File: config.mk
export PLATFORM = asap7
export DESIGN_NAME = dma_tx_rq_arbiter
export DESIGN_NICKNAME = d
export VERILOG_FILES = /design/src/rtl/dma_tx_rq_arbiter.sv
export SDC_FILE = /design/constraint.sdc
export NUM_CORES = 1
export LEC_CHECK = 0
export BUFFER_PORTS_ARGS = -buffer_cell BUFx2_ASAP7_75t_R
export CORE_ASPECT_RATIO = 0.5
export CORE_MARGIN = 1.5
export CORE_UTILIZATION = 49
export CORNER = BC
export DETAILED_ROUTE_END_ITERATION = 8
export PLACE_DENSITY = 0.95
export SLEW_MARGIN = 20
export SYNTH_ARGS = -nofsm -noshare
export SYNTH_HDL_FRONTEND = slang
export SYNTH_SLANG_ARGS = --single-unit
File: constraint.sdc
# times in ps, capacitances in fF
create_clock -name clk -period 570 [get_ports clk]
set_input_delay 142.5 -clock clk [delete_from_list [all_inputs] [get_ports clk]]
set_output_delay 142.5 -clock clk [all_outputs]
set_load 2 [all_outputs]
File: src/rtl/dma_tx_rq_arbiter.sv
// dma_tx_rq_arbiter: multi-channel front end for the single TX DMA request port.
// Arbitrates channel descriptor requests round-robin, caps outstanding requests
// per channel, and routes completions back using a {channel, channel_tag} tag.
//
// Handshake rule for every port pair here: a transfer happens in the cycle where
// valid && ready are both high; a source holds valid and its payload stable until
// that cycle, and ready may depend combinationally on valid.
module dma_tx_rq_arbiter #(
  parameter int RAM_ADDR_WIDTH = 18,
  parameter int BUS_ADDR_WIDTH = 32,
  parameter int DATA_BITS      = 3,
  parameter int CH_BITS        = 2,
  parameter int CTAG_BITS      = 4,
  parameter int MAX_OUTST      = 8
) (
  input  logic                                                        clk,
  input  logic                                                        rst,
  input  logic [(1<<CH_BITS)-1:0]                                     ch_enable,
  input  logic [(1<<CH_BITS)-1:0]                                     s_ch_valid,
  output logic [(1<<CH_BITS)-1:0]                                     s_ch_ready,
  input  logic [(1<<CH_BITS)*(RAM_ADDR_WIDTH-DATA_BITS+1)-1:0]        s_ch_loc_addr,
  input  logic [(1<<CH_BITS)*(BUS_ADDR_WIDTH-DATA_BITS)-1:0]          s_ch_bus_addr,
  input  logic [(1<<CH_BITS)*(RAM_ADDR_WIDTH-DATA_BITS)-1:0]          s_ch_length,
  input  logic [(1<<CH_BITS)*CTAG_BITS-1:0]                           s_ch_tag,
  output logic                                                        m_rq_valid,
  input  logic                                                        m_rq_ready,
  output logic [RAM_ADDR_WIDTH-DATA_BITS:0]                           m_rq_loc_addr,
  output logic [BUS_ADDR_WIDTH-DATA_BITS-1:0]                         m_rq_bus_addr,
  output logic [RAM_ADDR_WIDTH-DATA_BITS-1:0]                         m_rq_length,
  output logic [CH_BITS+CTAG_BITS-1:0]                                m_rq_tag,
  input  logic                                                        s_rc_valid,
  output logic                                                        s_rc_ready,
  input  logic [CH_BITS+CTAG_BITS-1:0]                                s_rc_tag,
  output logic [(1<<CH_BITS)-1:0]                                     m_cpl_valid,
  input  logic [(1<<CH_BITS)-1:0]                                     m_cpl_ready,
  output logic [CTAG_BITS-1:0]                                        m_cpl_tag,
  output logic [(1<<CH_BITS)*(CTAG_BITS+1)-1:0]                       ch_outst,
  output logic                                                        err_underflow,
  output logic [0:0]                                                  dbg_state
);

  localparam int CHANNELS = 1 << CH_BITS;
  localparam int LOC_W    = RAM_ADDR_WIDTH - DATA_BITS + 1;
  localparam int BUS_W    = BUS_ADDR_WIDTH - DATA_BITS;
  localparam int LEN_W    = RAM_ADDR_WIDTH - DATA_BITS;
  localparam int UT_W     = CH_BITS + CTAG_BITS;
  localparam int OUT_W    = CTAG_BITS + 1;

  localparam logic [0:0] ST_ARB = 1'b0;
  localparam logic [0:0] ST_REQ = 1'b1;

  logic [0:0]           state;
  logic [CH_BITS-1:0]   rr_ptr;
  logic [CH_BITS-1:0]   grant_ch;
  logic [CH_BITS-1:0]   pick_ch;
  logic [CH_BITS-1:0]   scan_idx;
  logic                 pick_found;
  logic [CHANNELS-1:0]  elig;
  logic [OUT_W-1:0]     outst [CHANNELS];
  logic                 rq_fire;
  logic                 rc_fire;
  logic [CH_BITS-1:0]   rc_ch;
  logic [CHANNELS-1:0]  cpl_vld;
  logic [CTAG_BITS-1:0] cpl_tag;

  assign dbg_state  = state;
  assign m_rq_valid = (state == ST_REQ);
  assign rq_fire    = m_rq_valid && m_rq_ready;
  assign rc_ch      = s_rc_tag[UT_W-1:CTAG_BITS];
  assign s_rc_ready = !(|cpl_vld) || (|(cpl_vld & m_cpl_ready));
  assign rc_fire    = s_rc_valid && s_rc_ready;
  assign m_cpl_valid = cpl_vld;
  assign m_cpl_tag   = cpl_tag;

  // A channel may compete when it has a request, is enabled and is under its cap.
  always_comb begin
    elig = '0;
    for (int i = 0; i < CHANNELS; i++) begin
      elig[i] = s_ch_valid[i] && ch_enable[i] && (outst[i] < OUT_W'(MAX_OUTST));
    end
  end

  // Round-robin scan starting just after the last granted channel.
  always_comb begin
    pick_found = 1'b0;
    pick_ch    = '0;
    scan_idx   = '0;
    for (int k = 1; k <= CHANNELS; k++) begin
      scan_idx = rr_ptr + CH_BITS'(k);
      if (!pick_found && elig[scan_idx]) begin
        pick_found = 1'b1;
        pick_ch    = scan_idx;
      end
    end
  end

  // Arbitration FSM: latch a grant in ARB, hold it in REQ until the DMA accepts.
  always_ff @(posedge clk) begin
    if (rst) begin
      state    <= ST_ARB;
      rr_ptr   <= CH_BITS'(CHANNELS - 1);
      grant_ch <= '0;
    end else if (state == ST_ARB) begin
      if (pick_found) begin
        grant_ch <= pick_ch;
        state    <= ST_REQ;
      end
    end else if (rq_fire) begin
      rr_ptr <= grant_ch;
      state  <= ST_ARB;
    end
  end

  // Request fields come straight from the granted channel's input slice.
  always_comb begin
    m_rq_loc_addr = s_ch_loc_addr[int'(grant_ch)*LOC_W +: LOC_W];
    m_rq_bus_addr = s_ch_bus_addr[int'(grant_ch)*BUS_W +: BUS_W];
    m_rq_length   = s_ch_length[int'(grant_ch)*LEN_W +: LEN_W];
    m_rq_tag      = {grant_ch, s_ch_tag[int'(grant_ch)*CTAG_BITS +: CTAG_BITS]};
  end

  // One-hot accept pulse back to the granted channel in the handshake cycle.
  always_comb begin
    s_ch_ready = '0;
    for (int i = 0; i < CHANNELS; i++) begin
      s_ch_ready[i] = rq_fire && (grant_ch == CH_BITS'(i));
    end
  end

  // Single-entry completion stage: load on accept, otherwise clear once consumed.
  always_ff @(posedge clk) begin
    if (rst) begin
      cpl_vld <= '0;
      cpl_tag <= '0;
    end else if (rc_fire) begin
      for (int i = 0; i < CHANNELS; i++) begin
        cpl_vld[i] <= (rc_ch == CH_BITS'(i));
      end
      cpl_tag <= s_rc_tag[CTAG_BITS-1:0];
    end else if (|(cpl_vld & m_cpl_ready)) begin
      cpl_vld <= '0;
    end
  end

  // Outstanding counters: issue increments, completion decrements (saturating at 0).
  always_ff @(posedge clk) begin
    if (rst) begin
      for (int i = 0; i < CHANNELS; i++) outst[i] <= '0;
    end else begin
      for (int i = 0; i < CHANNELS; i++) begin
        if (rq_fire && (grant_ch == CH_BITS'(i)) &&
            !(rc_fire && (rc_ch == CH_BITS'(i)) && (outst[i] != '0))) begin
          outst[i] <= outst[i] + 1'b1;
        end else if (!(rq_fire && (grant_ch == CH_BITS'(i))) &&
                     rc_fire && (rc_ch == CH_BITS'(i)) && (outst[i] != '0)) begin
          outst[i] <= outst[i] - 1'b1;
        end
      end
    end
  end

  // Sticky flag for a completion that names a channel with nothing outstanding.
  always_ff @(posedge clk) begin
    if (rst) begin
      err_underflow <= 1'b0;
    end else if (rc_fire && (outst[rc_ch] == '0)) begin
      err_underflow <= 1'b1;
    end
  end

  // Flatten the counters onto the packed debug/status port.
  always_comb begin
    ch_outst = '0;
    for (int i = 0; i < CHANNELS; i++) begin
      ch_outst[i*OUT_W +: OUT_W] = outst[i];
    end
  end

endmodule

Yosys cells after proc, flatten, opt, wreduce, memory -nomap -nowiden
Memories as Yosys holds them, arrays and structs flattened.
Cells that the tools add are included.
{"block": "totals", "reg_bits": 14, "ram_bits": 20, "input_bits": 278, "output_inout_bits": 102, "mem_count": 1}
{"block": "classes", "add_sub_neg": 11, "mul": 2, "magnitude_cmp": 8, "n_eq_ne": 6, "n_shift": 4, "muxes": 59, "n_bitwise": 10, "n_reduce_logical": 67}
{"memory": "outst", "depth": 4, "word_bits": 5, "rd": 5, "rd_ports_with_merged_regs": 0, "write_ports": 4, "line_no": "59", "rtl": "logic [OUT_W-1:0] outst [CHANNELS];"}
{"operator": "$shiftx 116x8->29", "n": 1}
{"operator": "$shiftx 64x7->16", "n": 1}
{"operator": "$shiftx 60x7->15", "n": 1}
{"operator": "$logic_and 1x1->1", "n": 42}
{"operator": "$mux 1", "n": 41}
{"operator": "$mux 5", "n": 8}
{"operator": "$add 5x1->5 const B", "n": 4}
{"operator": "$lt 5x4->1 const B", "n": 4}
{"operator": "$reduce_bool 5->1", "n": 4}
{"operator": "$sub 5x1->5 const B", "n": 4}
{"operator": "$shiftx 16x5->4", "n": 1}
{"operator": "$logic_not 1->1", "n": 12}
{"operator": "$lt 2x3->1 const B", "n": 4}
{"operator": "$bmux 1 s2", "n": 4}
{"operator": "$eq 2x2->1 const B", "n": 4}
{"operator": "$mux 2", "n": 4}
{"operator": "$mux 4", "n": 2}
{"operator": "$or 1x1->1", "n": 8}
{"operator": "$reduce_or 4->1", "n": 2}
{"operator": "$mul 2x5->7 const B", "n": 1}
{"operator": "$mul 2x4->6 const B", "n": 1}
{"operator": "$logic_not 5->1", "n": 1}
{"operator": "$add 2x2->2 const B", "n": 2}
{"operator": "$and 4x4->4", "n": 1}
{"operator": "other kinds (7)", "n": 10}

Longest topological paths before layout
Gate-level depths: netlist of run 1.
{"block": "depth", "depth_word": 16, "ltp_mapped": 13, "mapped_depth_nobuf": 13}

Worst setup path before layout of run 1
No wires, ideal clock.
{"block": "synth_path", "kind": "input -> register", "startpoint": "input m_rq_ready", "endpoint": "memory outst[1][3] (netlist name)", "t_arrival_ps": 371.4, "required_ps": 556.0, "slack_ps": 184.6, "cell_stages": 13, "cell_sequence": "INVx2 > OR3x1 > OR2x2 > INVx2 > OR3x1 > NOR2x1 > FAx1 > INVx1 > FAx1 > INVx1 > OA211x2 > OR3x1 > AOI21x1"}
{"element": "start: declaration", "line_no": "26", "rtl": "input logic m_rq_ready,"}
{"element": "end: declaration", "line_no": "59"}

Worst setup path in the final report of run 1
{"block": "layout_path", "startpoint": "register grant_ch[1]", "endpoint": "output m_rq_bus_addr[0]"}
{"block": "layout_via", "elab_chain_len": 2}
{"element": "start: declaration", "line_no": "54", "rtl": "logic [CH_BITS-1:0] grant_ch;"}
{"element": "start signal: assignment", "line_no": "105", "rtl": "grant_ch <= pick_ch;"}
{"element": "$mul 2x5->7", "line_no": "117", "rtl": "m_rq_bus_addr = s_ch_bus_addr[int'(grant_ch)*BUS_W +: BUS_W];"}
{"element": "$shiftx 116x8->29", "line_no": "117"}
{"element": "end: declaration", "line_no": "28", "rtl": "output logic [BUS_ADDR_WIDTH-DATA_BITS-1:0] m_rq_bus_addr,"}
Every way passes these cells.

==> metrics.txt, run 1 <==
CP Cell Sequence=BUFx6f -> AND2x2 -> AO21x1 -> OR2x2 -> OA21x2 -> BUFx2; endpoints failing hold=0; Root Buffer=BUFx4; Gate power share=72.3%; FMAX=2200 MHz; H-tree level count=2; largest net degree at the start of global routing=around 130; Residual DRC=0; # diodes=0; Slew Limit Fails=0; clk_skew=2.49 ps; Synth cell types=35; sw frac=a little under two fifths; status=complete, no violations; Startpoint Class=register; top-area cell type share of the netlist area=18.3%; CORE AREA=144 um2; Tcrit/Tclk final=between 70% and 80%; sequential share of the synthesized area=13.6%; Antenna Violating Nets Remaining=0; delay-heaviest family, CP=simple AND/OR/NAND/NOR gates; setup TNS=0 ps; crit path buf inv count=2; first-pass GRT wire length=4030 um; Tmin final=455 ps; Area Overhead vs Synth=36.5%; worst-case reg-to-reg path depth=13; Post-Syn Instances=736; synth warn=1; I/O Pins=380; port buffer count=379; Die Ht=~12 um; peak fanout along the critical path=roughly 130; hold_buf cts=0; min-delay src=err_underflow; std cell rows=31; top cells by area, synth=AO21x1 (18%), AND2x2 (17%), DFFHQNx1 (14%), OA21x2 (9.2%), OR2x2 (8.6%); Initial DRT Pass Iterations=4; number of max-cap violations=0; detailed placement HPWL=2260 um; crit-path max cell delay=~52 ps; Clock Sinks=34; crit end category=output pin; P_sw=226 uW; cell count of the worst hold path=1; mean post-synth cell area=just under 0.1 um2; Post-Syn Nets=between 1000 and 1500; worst rel slew slack=roughly 16%; number of fill cells in the layout=around 780; Required @ worst endpoint=428 ps; routed wire length=2720 um; Die ar.=236 um2; post_cts resized=0; R2R Setup Slk=194 ps; RSZ-0062 raised after global routing=no; Final setup violation count=0; Post-CTS Setup Bufs=0; CP arrival=313 ps; Leak Pwr=0.0705 uW; Synth top cells by count=AO21x1 (153), AND2x2 (143), OR2x2 (72); synthesis-stage register bit count=34; clock power share=9.7%; share of post-route cells with drive strength above 1=65.4%; Clock Tree Buf Depth=2; Min-Delay Endpoint=err_underflow; starting density of the core=between 50% and 60%; area of the mapped netlist=73.0 um2; number of global-route vias before repair=7737; clock insertion delay at the later pin of the skew report=41 ps; top cell type by total area after synthesis=AO21x1; drt wl/cell=2.39 um; most common cell in the netlist=AO21x1; Die Span X=20.3 um; TritonCTS clock tree=done; Pwr per Cell Area=between 6000 and 7000 mW/mm2; Critical Path Slowest Stage Cell=AND2x2; vias per cell=7.36; grt ovf=0; Most used DFF post-synth=DFFHQNx1; all-layer global routing usage=13.1%; Reg power frac=between 10% and 20%; P_int=379 uW; CP Class=reg2out; worst min path class=reg2reg; Worst-Margin Slew=around 270 ps; TritonCTS buffer count=5; via count=about 8400; maximum VDD drop=between 1.5 and 2 mV; post-synthesis async set-or-reset flop share=0%; clk slew on worst S/H paths=approximately 17 ps; reg2reg end=outst[1][3]; gpl congestion=0.614; Worst R2R Start=grant_ch[1]; Final Total Pwr=605 uW; Nets=1356; initial drt markers=254
## sequential cells by signal, indices dropped and copies added (netlist names)
name and count:
dbg_state 1, err_underflow 1, grant_ch 2, m_cpl_tag 4
m_cpl_valid 4, outst 20, rr_ptr 2
## worst reg2reg max path: stages (launching register included)
cell	delay, ps
DFFHQNx2	47
INVx3	47
OR3x1	50
OR2x2	24
INVx2	15
OR3x1	24
NOR2x1	21
FAx1	28
INVx1	17
FAx1	23
INVx1	9
OA211x2	29
OR3x1	23
AOI21x1	9
## placed cells by master (no fill, tap or decap), types with 3 or more instances in the layout
master	n
OAI21x1	8
BUFx3	3
FAx1	5
NAND2x1	19
AO22x1	3
BUFx2	382
AND5x1	5
AO32x1	3
BUFx4	5
OA21x2	66
AND3x1	13
OR3x1	17
OR2x2	72
INVx2	7
AOI21x1	9
AND4x1	18
AND2x2	143
OA211x2	12
NOR2x1	9
AOI221x1	3
OR5x1	6
OR4x1	12
AO21x1	153
INVx1	50
OAI22x1	3
DFFHQNx1	33
## cells by family (layout without fill, tap and decap cells)
logic type               Yosys count  count (layout)  share of synthesized area (%)
flip-flops                        34              34                           13.6
AO/OA/AOI/OAI                    268             268                           36.7
AND/OR/NAND/NOR                  316             316                           39.0
buffers and inverters            112             450                           9.18
XOR/XNOR                           1               1                          0.220
adder cells (fa/ha/maj)            5               5                           1.40
## metal layers
layer / wire length, um / part of all wire, % / GRT usage [%] / vias to the layer above
M5: 346 / 13 / 8.91 / 2
M3: 1160 / 43 / 24.6 / 792
M6: 0 / 0 / 0 / 2
M2: 801 / 29 / 25.9 / 4102
M1: - / - / - / 3192
M7: 1 / 0.037 / 0 / -
M4: 409 / 15 / 5.31 / 276
## power groups by stage
stage	clock network (uW)	registers [uW]	logic, uW
5_1_grt	61.2	110	449
6_report	58.5	109	437
3_3_place_gp	0	112	425
3_5_place_dp	0	112	430
2_1_floorplan	0	111	315
4_1_cts	58.1	109	431
## layout make-up
class | count | area, um2 | area share, %
Multi-Input combinational cell | 590 | 56.4 | 56.6
Sequential cell | 34 | 9.93 | 9.96
Clock buffer | 8 | 0.729 | 0.732
Tap cell | 62 | 1.81 | 1.81
Timing Repair Buffer | 383 | 28.0 | 28.1
Inverter | 59 | 2.74 | 2.75
## through the flow
stage	cells	hold slack, ps	utilization, %	cell area (um2)	setup slack (ps)
floorplan	736	35.3	-	73.0	185
global placement	1128	36.2	68.6	98.9	156
detailed placement	1128	37.5	68.6	98.9	151
CTS	1136	37.9	69.1	99.7	140
global route	1136	38.4	69.1	99.7	116
finish	1136	37.7	69.1	99.7	115
## worst max-delay path by stage
stage | startpoint | endpoint | slack (ps) | cells after the start
after floorplan | m_rq_ready | outst[1][3] | 185 | 13
after global placement | m_rq_ready | outst[1][3] | 156 | 14
after detailed placement | m_rq_ready | outst[1][3] | 151 | 14
after CTS | grant_ch[1] | m_rq_bus_addr[4] | 140 | 6
after global routing | grant_ch[1] | m_rq_bus_addr[4] | 116 | 6
final | grant_ch[1] | m_rq_bus_addr[0] | 115 | 6
(Power assumes the default switching activity.)
==> run 2, diff against run 1 <==
- CORE_UTILIZATION: 49 -> 41
- PLACE_DENSITY: 0.95 -> 0.91
- clock period: 570 -> 365 ps (I/O delays scaled with it)
==> run 2 against run 1 <==
Against the previous run: clock skew is 0.15 ps lower; clock power increased by 110%; die area grew 15%; worst setup slack got worse by 100 ps; critical path depth is the same; first-iteration DRC count fell by 18%; hold slack got worse by 0.18 ps.
==> metrics.txt, run 2 (same netlist as run 1, synthesis figures left out) <==
status=complete, no violations; Root Buffer=BUFx4; P_int=roughly 610 uW; Final Instance Area=101 um2; Slew Limit Fails=0; Tmin final=around 350 ps; Register Area=9.93 um2; Die Ht=~12 um; maximum VDD drop=roughly 2.4 mV; number of global-route vias before repair=7954; initial drt markers=208; TritonCTS clock tree=done; clk_skew=2.35 ps; worst min path class=reg2reg; Largest register FFs=20; share of post-route cells with drive strength above 1=approximately two thirds; number of max-cap violations=0; Final setup violation count=0; # diodes=0; setup TNS=0 ps; endpoints failing hold=0; FMAX=between 2000 and 3000 MHz; clk slew on worst S/H paths=17 ps; Die ar.=around 270 um2; Clock Sinks=34; H-tree level count=2; delay-heaviest family, CP=simple AND/OR/NAND/NOR gates; CORE AREA=roughly 170 um2; Startpoint Class=register; first-pass GRT wire length=4000 um; Initial DRT Pass Iterations=4; Required @ worst endpoint=274 ps; M4 wire length=394 um; clock insertion delay at the later pin of the skew report=42 ps; footprint of the multi-input gates=56.4 um2; starting density of the core=42.2%; routed length on M2=around 770 um; CP arrival=roughly 260 ps; Gate power share=69.8%; Nets=~1400; Top reg by flops=outst; peak fanout along the critical path=72; post_cts resized=0; routed wire length=2660 um; hold_buf cts=0; setup ws final=13.9 ps; largest net degree at the start of global routing=74; vias per cell=7.28; via count=8351; crit path buf inv count=2; Leak Pwr=0.0714 uW; std cell rows=34; number of fill cells in the layout=890; Residual DRC=0; crit end category=output pin; CP Class=reg2out; worst rel slew slack=41.0%; P_sw=between 300 and 400 uW; all-layer global routing usage=11.2%; detailed placement HPWL=2230 um; Post-CTS Setup Bufs=0; Clock Tree Buf Depth=2; DR WL M3=1130 um; Die Span X=21.9 um; I/O Pins=380; RSZ-0062 raised after global routing=no; Antenna Violating Nets Remaining=0; clock power share=12.6%; most frequent cells in the layout=BUFx2 (379), AO21x1 (153), AND2x2 (143); Reg power frac=between 10% and 20%; Placement Cell Area=99.6 um2; Worst-Margin Slew=189 ps; gpl congestion=0.594; drt wl/cell=2.32 um; TritonCTS buffer count=5; most common cell after layout, fill and taps aside=BUFx2; Critical Path Slowest Stage Cell=DFFHQNx2; Pwr per Cell Area=9660 mW/mm2; dpl ws=~5.5 ps; sw frac=36.8%; crit-path max cell delay=52 ps; Tcrit/Tclk final=96.2%; Area Overhead vs Synth=37.8%; grt ovf=0; port buffer count=379; CP Cell Sequence=BUFx6f -> AND2x2 -> AO21x1 -> OR2x2 -> OA21x2 -> BUFx2
## run 2: per-stage QoR
| step | total power (uW) | hold slack (ps) | utilization [%] | instances |
|---|---|---|---|---|
| finish | 973 | 37.6 | 58.2 | 1147 |
| global route | 1000 | 38.6 | 58.2 | 1147 |
| CTS | 969 | 37.8 | 58.2 | 1147 |
| detailed placement | 850 | 37.6 | 57.6 | 1139 |
| global placement | 844 | 37.4 | 57.6 | 1139 |
| floorplan | 666 | 35.3 | - | 736 |
## run 2: worst paths after layout
check / startpoint / end / slack (ps) / cells past startpoint
worst max-delay path: grant_ch[1] / m_rq_bus_addr[26] / 14 / 6
worst min-delay path: err_underflow / err_underflow / 38 / 1
worst max register to register: outst[1][4] / outst[1][3] / 51 / 12
worst min register to register: err_underflow / err_underflow / 38 / 1
## run 2: layout make-up
type                    instances  share of cell area [%]
well taps                      68                    1.97
multi-input cells             590                    56.0
clock buffers                   7                   0.971
inverters                      59                    2.72
flip-flops and latches         34                    9.87
repair buffers                388                    28.3
clock inverters                 1                  0.0724
## run 2: power by group through the flow
stage               sequential (uW)  clock [uW]  combinational (uW)
floorplan                       174           0                 493
global placement                176           0                 668
detailed placement              176           0                 674
CTS                             171         123                 675
global route                    172         128                 704
finish                          171         123                 678
## run 2: routing by layer
layer,track usage [%],share of wire [%]
M2,22.1,29
M3,21.5,43
M4,3.83,15
M5,7.91,14
M6,0,0
M7,0,0
## run 2: worst reg2reg max path: cells and delay by family (launching register included)
family / cells / stage delay (ps)
fa+ha+maj: 2 / 52
flops: 1 / 58
buf+inv: 3 / 44
compound gates: 2 / 38
simple gates: 5 / 111
